`src/rtl/minmax_pkg.sv`:
```
// Shared definitions for the running min/max tracker: data width,
// comparator result codes and the window FSM state encoding.
package minmax_pkg;

    localparam int DATA_W = 4;

    localparam logic [1:0] CMP_EQ = 2'b00;
    localparam logic [1:0] CMP_LT = 2'b01;
    localparam logic [1:0] CMP_GT = 2'b10;

    typedef enum logic [1:0] {
        ST_IDLE  = 2'd0,
        ST_ACCUM = 2'd1,
        ST_DONE  = 2'd2
    } state_t;

    // Unsigned magnitude compare of a against b, returned as {G,L}.
    function automatic logic [1:0] cmp_code(input logic [DATA_W-1:0] a,
                                            input logic [DATA_W-1:0] b);
        logic [1:0] code;
        code = CMP_EQ;
        if (a > b) begin
            code = CMP_GT;
        end else if (a < b) begin
            code = CMP_LT;
        end
        return code;
    endfunction

endpackage

```
`src/rtl/comparator.sv`:
```
// Team 4-bit unsigned magnitude comparator producing the {G,L} code.
module comparator
    import minmax_pkg::*;
(
    input  logic [DATA_W-1:0] a,
    input  logic [DATA_W-1:0] b,
    output logic [1:0]        code
);

    always_comb begin
        code = cmp_code(a, b);
    end

endmodule

```
`src/rtl/run_minmax_tracker.sv`:
```
// Collects windows of 4-bit samples and reports max, min, count and an
// all-equal flag for each window through a valid/ready result port.
module run_minmax_tracker
    import minmax_pkg::*;
#(
    parameter int WINDOW = 8
) (
    input  logic              clk,
    input  logic              rst_n,
    input  logic              in_valid,
    output logic              in_ready,
    input  logic [DATA_W-1:0] in_data,
    input  logic              flush,
    output logic              out_valid,
    input  logic              out_ready,
    output logic [DATA_W-1:0] out_max,
    output logic [DATA_W-1:0] out_min,
    output logic [DATA_W-1:0] out_count,
    output logic              out_all_eq
);

    localparam logic [DATA_W-1:0] CNT_LAST = DATA_W'(WINDOW - 1);
    localparam logic [DATA_W-1:0] CNT_ONE  = DATA_W'(1);

    state_t            state;
    state_t            state_next;
    logic              accept;
    logic              window_fills;
    logic [1:0]        cmp_max;
    logic [1:0]        cmp_min;
    logic [DATA_W-1:0] max_q;
    logic [DATA_W-1:0] min_q;
    logic [DATA_W-1:0] cnt_q;
    logic              all_eq_q;
    logic              out_valid_q;

    comparator u_cmp_max (
        .a    (in_data),
        .b    (max_q),
        .code (cmp_max)
    );

    comparator u_cmp_min (
        .a    (in_data),
        .b    (min_q),
        .code (cmp_min)
    );

    always_ff @(posedge clk or negedge rst_n) begin
        if (!rst_n) begin
            state <= ST_IDLE;
        end else begin
            state <= state_next;
        end
    end

    // The accept that brings cnt up to WINDOW closes the window.
    always_comb begin
        state_next   = state;
        window_fills = accept && (cnt_q == CNT_LAST);
        case (state)
            ST_IDLE: begin
                if (accept) begin
                    state_next = ST_ACCUM;
                end
            end
            ST_ACCUM: begin
                if (flush || window_fills) begin
                    state_next = ST_DONE;
                end
            end
            ST_DONE: begin
                if (out_ready) begin
                    state_next = ST_IDLE;
                end
            end
            default: begin
                state_next = ST_IDLE;
            end
        endcase
    end

    // in_ready depends on state alone, keeping out_ready off the input path.
    always_comb begin
        in_ready = (state != ST_DONE);
        accept   = in_valid && in_ready;
    end

    always_ff @(posedge clk or negedge rst_n) begin
        if (!rst_n) begin
            max_q    <= '0;
            min_q    <= '0;
            cnt_q    <= '0;
            all_eq_q <= 1'b0;
        end else if (accept) begin
            if (state == ST_IDLE) begin
                max_q    <= in_data;
                min_q    <= in_data;
                cnt_q    <= CNT_ONE;
                all_eq_q <= 1'b1;
            end else begin
                if (cmp_max == CMP_GT) begin
                    max_q <= in_data;
                end
                if (cmp_min == CMP_LT) begin
                    min_q <= in_data;
                end
                if (cmp_max != CMP_EQ) begin
                    all_eq_q <= 1'b0;
                end
                cnt_q <= cnt_q + CNT_ONE;
            end
        end
    end

    always_ff @(posedge clk or negedge rst_n) begin
        if (!rst_n) begin
            out_valid_q <= 1'b0;
        end else begin
            out_valid_q <= (state_next == ST_DONE);
        end
    end

    always_comb begin
        out_valid  = out_valid_q;
        out_max    = max_q;
        out_min    = min_q;
        out_count  = cnt_q;
        out_all_eq = all_eq_q;
    end

endmodule

```
`config.mk`:
```
export PLATFORM = ihp-sg13g2
export DESIGN_NAME = run_minmax_tracker
export DESIGN_NICKNAME = d
export VERILOG_FILES = /design/src/rtl/minmax_pkg.sv /design/src/rtl/comparator.sv /design/src/rtl/run_minmax_tracker.sv
export SDC_FILE = /design/constraint.sdc
export NUM_CORES = 1
export LEC_CHECK = 0
export ABC_AREA = 1
export BUFFER_PORTS_ARGS = -buffer_cell sg13g2_buf_4
export CORE_AREA = 20 20 83 86
export CTS_CLUSTER_DIAMETER = 60
export DETAILED_ROUTE_END_ITERATION = 7
export DIE_AREA = 0 0 103 106
export PLACE_DENSITY_LB_ADDON = 0.08
export REMOVE_ABC_BUFFERS = 1
export SYNTH_ARGS = -nofsm -noshare
export SYNTH_HDL_FRONTEND = slang
export SYNTH_SLANG_ARGS = --single-unit
export TNS_END_PERCENT = 5
```
`constraint.sdc`:
```
create_clock -name clk -period 0.85 [get_ports clk]
set_input_delay 0.1275 -clock clk [delete_from_list [all_inputs] [get_ports clk]]
set_output_delay 0.1275 -clock clk [all_outputs]
set_load 0.005 [all_outputs]
```
==> results of run 1 <==
==> power by group through the flow <==
stage | clock (mW) | combinational (mW) | sequential (mW)
6_report | 0.287 | 1.37 | 1.60
5_1_grt | 0.323 | 1.52 | 1.63
4_1_cts | 0.295 | 1.32 | 1.58
3_5_place_dp | 0 | 1.26 | 1.58
3_3_place_gp | 0 | 1.25 | 1.57
2_1_floorplan | 0 | 0.531 | 1.57
==> metrics by stage <==
step | hold WS, ns | worst slack (ns) | instances | instance area [um^2]
2_1_floorplan | 0.225 | 0.00505 | 104 | 1490
3_3_place_gp | 0.293 | -0.0519 | 157 | 2040
3_5_place_dp | 0.303 | -0.0671 | 157 | 2040
4_1_cts | 0.111 | -0.0534 | 167 | 2130
5_1_grt | 0.105 | -0.123 | 168 | 2180
6_report | 0.116 | -0.0594 | 168 | 2180
==> worst max-delay path, delay by kind of cell (launching register included) <==
kind            cells  cell delay (ns)
buf+inv             1             0.07
simple gates        4             0.26
flops               1             0.20
compound gates      1             0.14
xor+xnor            1             0.12
==> registers in the layout (all words and copies together), names as in the netlist <==
register / flops
state: 1
out_min: 4
out_max: 4
out_count: 4
out_valid: 1
out_all_eq: 1
==> placed cells by master, fill, tap and decap left out <==
cell type / n
a21o_1: 1
a21oi_1: 4
a21oi_2: 2
a22oi_1: 2
buf_1: 31
buf_2: 9
buf_4: 23
dfrbpq_1: 7
dfrbpq_2: 8
inv_1: 12
inv_2: 1
inv_4: 2
nand2_1: 24
nand2_2: 8
nand2b_1: 2
nand2b_2: 2
nand3_1: 12
nor2_1: 5
nor2_2: 3
nor2b_2: 2
nor3_1: 2
o21ai_1: 4
xor2_1: 2
==> what timing repair did <==
action / in CTS / in global routing
pin swaps: 7 / 6
resized for setup: 6 / 13
endpoints found under the setup margin: 8 / 15
setup buffers: 4 / 1
==> worst paths after layout <==
check                           slack, ns         end  cells past startpoint
worst max register to register      -0.06  out_max[3]                      7
worst min register to register       0.32  out_all_eq                      2
worst min-delay path                 0.12  out_min[0]                      3
min in group asynchronous            0.13    state[0]                      1
max in group asynchronous            0.48  out_max[2]                      2
worst max-delay path                -0.06  out_max[3]                      7
==> cell families after synthesis <==
family,share of synthesized area
xor gates and xnor gates,0.0195
and+or+nand+nor,0.335
AOI/OAI and AO/OA,0.0915
DFF,0.495
buffers and inverters,0.0598
==> layout make-up <==
cell class                      instances  share of cell area
Sequential cell                        15               0.344
Multi-Input combinational cell         75               0.319
Timing Repair Buffer                   58               0.273
Inverter                               14              0.0408
Clock buffer                            5              0.0208
Clock inverter                          1             0.00250
==> Yosys cell counts (2+ instances only) <==
cell	count	area, um^2
xor2_1	2	29.0
nand2_2	3	32.7
nand3_1	12	109
a21oi_2	2	29.0
dfrbpq_1	15	735
a22oi_1	2	21.7
a21oi_1	4	36.3
nand2b_1	2	18.1
nor2_1	8	58.1
nor3_1	2	18.1
inv_4	2	21.8
o21ai_1	4	36.3
nand2_1	29	210
nand2b_2	2	29.0
inv_1	11	59.9
==> metal layers <==
metal	vias to the layer above	share of wire	global-route usage	wire (um)
Metal4	0	0.0047	0	15
Metal3	6	0.43	0.0691	1390
Metal2	360	0.56	0.118	1800
Metal5	-	0	0	0
Metal1	472	-	-	-
==> metrics, run 1 <==
status=complete, but fails checks; violated checks=setup timing; Distinct cells, synth=19; Power Total=3.25 mW; CTS tree=built; synthesis-to-layout area growth=46.6%; first-pass GRT wire length=5.26 mm; Net Sw Frac=0.290; fmax=1.10 GHz; Routed wire per std cell=19.0 um; Core ar.=3770 um^2; final worst slack=-0.0594 ns; initial antenna violation count=0; final WL=3.20 mm; starting density of the core=0.394; share of layout cells above drive strength 1=0.357; clock skew=0.00707 ns; post-layout util=0.577; DRC=0; cell mode on critical path=nand2_1; Req. time, crit path=0.92 ns; period utilization=1.07; fin crit period=0.909 ns; setup TNS=-0.276 ns; DIE HEIGHT=106 um; average instance area after synthesis=14.3 um^2; vias in the first global route=870; max-slew violations=0; Diodes inserted=0; DPL Wire Length=2.53 mm; I/O pins=24; Layout Nets=178; Die X=103 um; antenna viol nets, final=0; CTS clk-pin slew, worst paths=0.06 ns; area of the multi-input gates=695 um^2; Post-Syn Area=1490 um^2; drt first pass iters=4; type of the worst setup path=flop to flop; HP Start=in_data[0]; synthesized instance count=104; Worst Setup Start Kind=flop; register bit count reported by yosys=15; final setup vio count=6; Arrival @ worst endpoint=0.98 ns; P per Cell Area=1490 nW/um^2; Sequential Area=749 um^2; total CTS buffers=5; Hold/Removal Path Class=primary input to flop; CP peak stage delay=0.20 ns; Vias/cell=4.99; port buffer count=23; Worst Setup SP=out_max[2]; CP max stage cell=dfrbpq_2; Primary FF master, synth=dfrbpq_1; RR Startpoint=out_max[2]; Max Fanout on Critical Path=6; # rows=16; CTS root buffer=buf_2; clock sink total=15; sequential share of power=0.491; Worst Setup End Kind=flop; final hold vios=0; Clk network pwr share=0.088; Clock Path Buffers=2; vias after detailed routing=838; routability congestion estimate from global placement=0.490; largest net degree at the start of global routing=8; area of the die=10900 um^2; max-fanout violation count=0; overall routing resource usage=0.0449; synth warn=1; slew margin rel.=0.928; Max H-tree Level=2; worst-path cell chain=xor2_1 > nor2_2 > buf_1 > a21oi_2 > nand2_2 > nand2_1 > nand2_1; Tightest Pin Transition=0.180 ns; Leakage Power=112 nW; Gate power share=0.421; Tapcells=0; RSZ-0062 raised after global routing=yes; Worst VDD drop=0.0101 V; sequential fraction of the synthesis area=0.495; Clock Latency Late Sink=0.19 ns; CTS Hold Buffers Added=0; gr ovfl total=0; 1st-iter DRT viols=29; NetSw=943 uW; Fillers=222; Max Cap Violations=0; Internal=2.31 mW
Power figures use the tool's default switching activity.
==> run 2, diff against run 1 <==
Settings changed: ABC_AREA 1 to not set.
==> run 2 against run 1 <==
The run still ends with setup timing unresolved. Critical endpoint unchanged. Critical path depth fell by 1. Non-clock buffer count fell by 3. Area after synthesis rose by 6.1%. First-iteration DRC count rose by 17%. Hold slack got worse by 0.021 ns. Clock skew fell by 0.0019 ns. Worst setup slack got worse by 0.078 ns. Clock power barely moved. Count of clock-buffer cells in the layout did not move. Sequential power fell by 3%. Via count rose by 7.2%. Largest cell class is now multi-input gates.
==> metrics, run 2 <==
status=complete, but fails checks; violated checks=setup timing; simple-gate share of the synthesized area=0.272 (-0.0630); overall routing resource usage=0.0515 (+0.00665); sequential fraction of the synthesis area=0.466 (-0.0285); Distinct cells, synth=25 (+6); fin crit period=0.987 ns (+0.0778 ns); main combinational cell family by area after synthesis=simple AND/OR/NAND/NOR gates; first-pass GRT wire length=5.87 mm (+11%); clock skew=0.00513 ns (-0.00194 ns); drt first pass iters=4 (unchanged); Hold/Removal Path Class=primary input to flop; Arrival @ worst endpoint=1.05 ns (+0.07 ns); fmax=1.01 GHz (-7.9%); synthesized instance count=101 (-2.9%); port buffer count=23 (unchanged); Worst Setup Start Kind=flop; Layout Nets=171 (-3.9%); Diodes inserted=0 (unchanged); Internal=2.40 mW (+4.0%); vias after detailed routing=898 (+7.2%); NetSw=1.01 mW (+6.7%); DIE HEIGHT=106 um (unchanged); Max Fanout on Critical Path=6 (unchanged); Tapcells=0 (unchanged); slew margin rel.=0.920 (-0.00848); starting density of the core=0.418 (+0.0240); clock sink total=15 (unchanged); Fillers=224 (+0.90%); Tightest Pin Transition=0.201 ns (+0.0213 ns); largest net degree at the start of global routing=9 (+1); antenna viol nets, final=0 (unchanged); pre-CTS setup slack=-0.133 ns (-0.0657 ns); Worst Setup End Kind=flop; final setup vio count=10 (+4); gr ovfl total=0 (unchanged); Clock Latency Late Sink=0.18 ns (about the same); top cell type by total area after synthesis=dfrbpq_1; Die X=103 um (unchanged); Post-Syn Area=1580 um^2 (+6.1%); average instance area after synthesis=15.6 um^2 (+9.3%); 1st-iter DRT viols=34 (+17%); CTS tree=built; Vias/cell=5.58 (+12%); XOR/XNOR Fraction of Synth Area=0.0460 (+0.0265); CTS clk-pin slew, worst paths=0.05 ns (about the same); Core ar.=3770 um^2 (unchanged); most frequent cells in the layout=buf_1 (28), buf_4 (24), dfrbpq_1 (12); area of the multi-input gates=820 um^2 (+18%); Clk network pwr share=0.083 (-0.005); synthesis-to-layout area growth=41.8%; Synth area leaders=dfrbpq_1 (47%), o21ai_1 (6.3%), nand3_1 (5.8%); register bit count reported by yosys=15 (unchanged); CTS Hold Buffers Added=0 (unchanged); Worst VDD drop=0.00982 V (-2.6%); Max Cap Violations=0 (unchanged); final WL=3.54 mm (+11%); sequential share of power=0.458 (-0.033); Post-synth top cells=dfrbpq_1 (15), o21ai_1 (11), nand3_1 (10); I/O pins=24 (unchanged); area of the die=10900 um^2 (unchanged); Routed wire per std cell=22.0 um (+15%); max-slew violations=0 (unchanged); vias in the first global route=933 (+7.2%); type of the worst setup path=flop to flop; Primary FF master, synth=dfrbpq_1; most common cell after layout, fill and taps aside=buf_1; max-fanout violation count=0 (unchanged); synth warn=1 (unchanged); Net Sw Frac=0.295 (+0.00528); multiplexer area fraction after synthesis=0.0460 (+0.0460); final hold vios=0 (unchanged); Max H-tree Level=2 (unchanged); P per Cell Area=1520 nW/um^2 (+2.2%); routability congestion estimate from global placement=0.495 (+1.0%); worst hold margin=0.0957 ns (-0.0205 ns); total CTS buffers=5 (unchanged); initial antenna violation count=0 (unchanged); Compound-Gate Fraction of Synth Area=0.137 (+0.0454); share of layout cells above drive strength 1=0.292 (-0.0652); DRC=0 (unchanged); DPL Wire Length=2.89 mm (+14%); setup TNS=-0.669 ns (-0.394 ns); final worst slack=-0.137 ns (-0.0778 ns); Clock Path Buffers=2 (unchanged); post-synth top area share=0.466 (-0.0285); Req. time, crit path=0.91 ns (about the same); Leakage Power=108 nW (-4.2%); CTS root buffer=buf_2; period utilization=1.16 (+0.0915); RSZ-0062 raised after global routing=yes; Sequential Area=740 um^2 (-1.2%); # rows=16 (unchanged); Gate power share=0.458 (+0.037); most common cell in the netlist=dfrbpq_1
run 2: area by class of cell:
cell class	instances	area share
repair buffers	55	0.259
flip-flops and latches	15	0.331
clock buffers	5	0.0203
inverters	8	0.0203
multi-input cells	77	0.367
clock inverters	1	0.00244
run 2: path summary, 6_finish.rpt:
check                           startpoint    endpoint  slack, ns  cells past startpoint
max in group asynchronous            rst_n  out_max[3]       0.52                      2
worst max-delay path             out_valid  out_max[3]      -0.14                      6
worst min register to register  out_all_eq  out_all_eq       0.31                      2
min in group asynchronous            rst_n  out_max[2]       0.16                      1
worst max register to register   out_valid  out_max[3]      -0.14                      6
worst min-delay path             out_ready   out_valid        0.1                      2
run 2: per-stage QoR:
| stage | area (um^2) | std cells | total power [mW] | utilization |
|---|---|---|---|---|
| after CTS | 2210 | 161 | 3.43 | 0.587 |
| final | 2240 | 161 | 3.41 | 0.592 |
| after floorplan | 1570 | 100 | 2.26 | - |
| after global routing | 2240 | 161 | 3.68 | 0.592 |
| after detailed placement | 2140 | 154 | 3.09 | 0.566 |
| after global placement | 2140 | 154 | 3.06 | 0.566 |
run 2: critical path: stages, from the launching register on:
cell and delay, ns:
dfrbpq_2 0.20, nor2_2 0.12, buf_1 0.11, nor2_2 0.03
a21oi_2 0.08, nand3_1 0.17, mux2_1 0.17
run 2: kinds of logic after synthesis:
family / count (synthesis)
flops: 15
mux: 4
compound gates: 21
xor+xnor: 5
simple gates: 47
buf+inv: 9
run 2: power groups by stage:
| stage | clock, mW | combinational, mW | sequential [mW] |
|---|---|---|---|
| 3_3_place_gp | 0 | 1.50 | 1.56 |
| 5_1_grt | 0.336 | 1.75 | 1.59 |
| 3_5_place_dp | 0 | 1.53 | 1.57 |
| 2_1_floorplan | 0 | 0.648 | 1.61 |
| 4_1_cts | 0.300 | 1.57 | 1.56 |
| 6_report | 0.284 | 1.56 | 1.56 |
run 2: metal layers:
metal | wire length, um | GRT usage | share of wire
Metal2 | 1910 | 0.138 | 0.54
Metal3 | 1530 | 0.0770 | 0.43
Metal4 | 105 | 0 | 0.030
Metal5 | 0 | 0 | 0
run 2: what timing repair did:
item,CTS,global route
pin swaps,4,4
setup buffers,1,0
gates resized for setup,5,7
setup endpoints to repair,14,16
==> run 3, diff against run 2 <==
Settings changed: CELL_PAD_IN_SITES_DETAIL_PLACEMENT set to 1, CELL_PAD_IN_SITES_GLOBAL_PLACEMENT set to 1, CORE_AREA 20 20 83 86 to not set, CORE_MARGIN set to 20, CORE_UTILIZATION set to 37, DIE_AREA 0 0 103 106 to not set.
==> run 3 against run 2 <==
The run still ends with setup timing unresolved. Die area is 1.5% higher. Final area is 1.6% higher. Final cell count up 2.5%. Total power rose by 1.2%. Via count is 0.33% higher. Global-route usage grew 0.25 points. Sequential share of layout area is 0.45 points lower. Wire length increased by 10%. Sequential power about the same. Critical path type unchanged. Critical endpoint is now out_max[1]. Largest cell class unchanged. Largest power group is now combinational logic. Highest routed layer unchanged.
==> metrics, run 3 (synthesis gave the netlist of run 2 again) <==
CTS Hold Buffers Added=0 (unchanged); most common cell after layout, fill and taps aside=buf_1; Diodes inserted=0 (unchanged); Worst VDD drop=0.0105 V (+6.6%); routability congestion estimate from global placement=0.495 (unchanged); starting density of the core=0.402 (-0.0155); type of the worst setup path=flop to flop; most frequent cells in the layout=buf_1 (31), buf_4 (23), o21ai_1 (11), dfrbpq_1 (11); CTS clk-pin slew, worst paths=0.05 ns (about the same); DPL Wire Length=3.21 mm (+11%); CTS tree=built; 1st-iter DRT viols=44 (+29%); final hold vios=0 (unchanged); status=complete, but fails checks; initial antenna violation count=0 (unchanged); Worst Setup Start Kind=flop; clock skew=0.00130 ns (-0.00383 ns); max-fanout violation count=0 (unchanged); Leakage Power=96.3 nW (-11%); Hold/Removal Path Class=primary input to flop; vias after detailed routing=901 (+0.33%); max-slew violations=0 (unchanged); area of the die=11100 um^2 (+1.5%); Die X=105 um (+2.2%); final worst slack=-0.149 ns (-0.0114 ns); violated checks=setup timing; slew margin rel.=0.923 (+0.00351); final WL=3.89 mm (+10%); Net Sw Frac=0.301 (+0.00525); Max Cap Violations=0 (unchanged); period utilization=1.17 (+0.0134); fin area=2270 um^2 (+1.6%); Max H-tree Level=2 (unchanged); Tapcells=0 (unchanged); NetSw=1.04 mW (+3.0%); Clk network pwr share=0.080 (-0.003); Vias/cell=5.46 (-2.1%); Internal=2.41 mW (+0.44%); Routed wire per std cell=23.6 um (+7.4%); DIE HEIGHT=105 um (-0.68%); Clock Latency Late Sink=0.18 ns (about the same); vias in the first global route=983 (+5.4%); CTS root buffer=buf_2; Req. time, crit path=0.92 ns (about the same); Placement Cell Area=2150 um^2 (+0.76%); overall routing resource usage=0.0540 (+0.00245); sequential share of power=0.456 (-0.002); RSZ-0062 raised after global routing=yes; antenna viol nets, final=0 (unchanged); Clock Path Buffers=2 (unchanged); gr ovfl total=0 (unchanged); Max Fanout on Critical Path=6 (unchanged); drt first pass iters=4 (unchanged); # rows=16 (unchanged); fmax=1.00 GHz (-1.1%); Fillers=297 (+33%); area of the multi-input gates=829 um^2 (+1.1%); Layout Nets=175 (+2.3%); final setup vio count=9 (-1); Core ar.=3920 um^2 (+3.8%); Power Total=3.45 mW (+1.2%); synthesis-to-layout area growth=44.1%; largest net degree at the start of global routing=9 (unchanged); P per Cell Area=1520 nW/um^2 (-0.43%); Sequential Area=742 um^2 (+0.25%); Worst Setup End Kind=flop; fin crit period=0.999 ns (+0.0114 ns); port buffer count=23 (unchanged); Gate power share=0.463 (+0.005); total CTS buffers=5 (unchanged); worst hold margin=0.0960 ns (+0.000247 ns); I/O pins=24 (unchanged); pre-CTS setup slack=-0.167 ns (-0.0338 ns); DRC=0 (unchanged); clock sink total=15 (unchanged); first-pass GRT wire length=6.28 mm (+7.0%); Arrival @ worst endpoint=1.07 ns (+0.02 ns); Tightest Pin Transition=0.193 ns (-0.00880 ns); share of layout cells above drive strength 1=0.303 (+0.0111)
run 3: power by group through the flow:
stage / clock network (mW) / registers (mW) / logic, mW
after global placement: 0 / 1.56 / 1.50
after detailed placement: 0 / 1.57 / 1.54
after floorplan: 0 / 1.61 / 0.648
after CTS: 0.285 / 1.56 / 1.61
final: 0.276 / 1.57 / 1.60
after global routing: 0.311 / 1.61 / 1.79
run 3: critical path: stages, from the launching register on:
cell      delay [ns]
dfrbpq_2        0.20
nor2_2          0.11
buf_1           0.10
nor2_1          0.05
a21oi_2         0.08
nand3_1         0.17
mux2_1          0.18
run 3: path summary, 6_finish.rpt:
check	from	endpoint	slack, ns	cells after the start
max in group asynchronous	rst_n	out_max[3]	0.48	2
worst max-delay path	out_valid	out_max[1]	-0.15	6
worst max register to register	out_valid	out_max[1]	-0.15	6
worst min-delay path	out_ready	out_valid	0.1	2
worst min register to register	out_all_eq	out_all_eq	0.31	2
min in group asynchronous	rst_n	out_count[3]	0.17	1
run 3: layer usage:
metal	routed length, um	GRT usage	vias to the layer above
Metal5	0	0	-
Metal4	73	0	0
Metal3	1470	0.0730	18
Metal2	2350	0.154	389
Metal1	-	-	494
run 3: cell type report:
type | instances | share of cell area
Multi-Input combinational cell | 77 | 0.365
Sequential cell | 15 | 0.327
Timing Repair Buffer | 59 | 0.266
Clock buffer | 5 | 0.0200
Inverter | 8 | 0.0200
Clock inverter | 1 | 0.00240
run 3: timing repair:
item / 4_1_cts / 5_1_grt
resized for setup: 10 / 5
setup buffers: 2 / 0
setup endpoints to repair: 13 / 16
pin swaps: 13 / 2
run 3: per-stage QoR:
step | cells | util | TNS [ns]
after floorplan | 100 | - | -0.409
after global placement | 157 | 0.549 | -0.978
after detailed placement | 157 | 0.549 | -1.38
after CTS | 165 | 0.577 | -0.853
after global routing | 165 | 0.580 | -1.70
final | 165 | 0.580 | -0.748
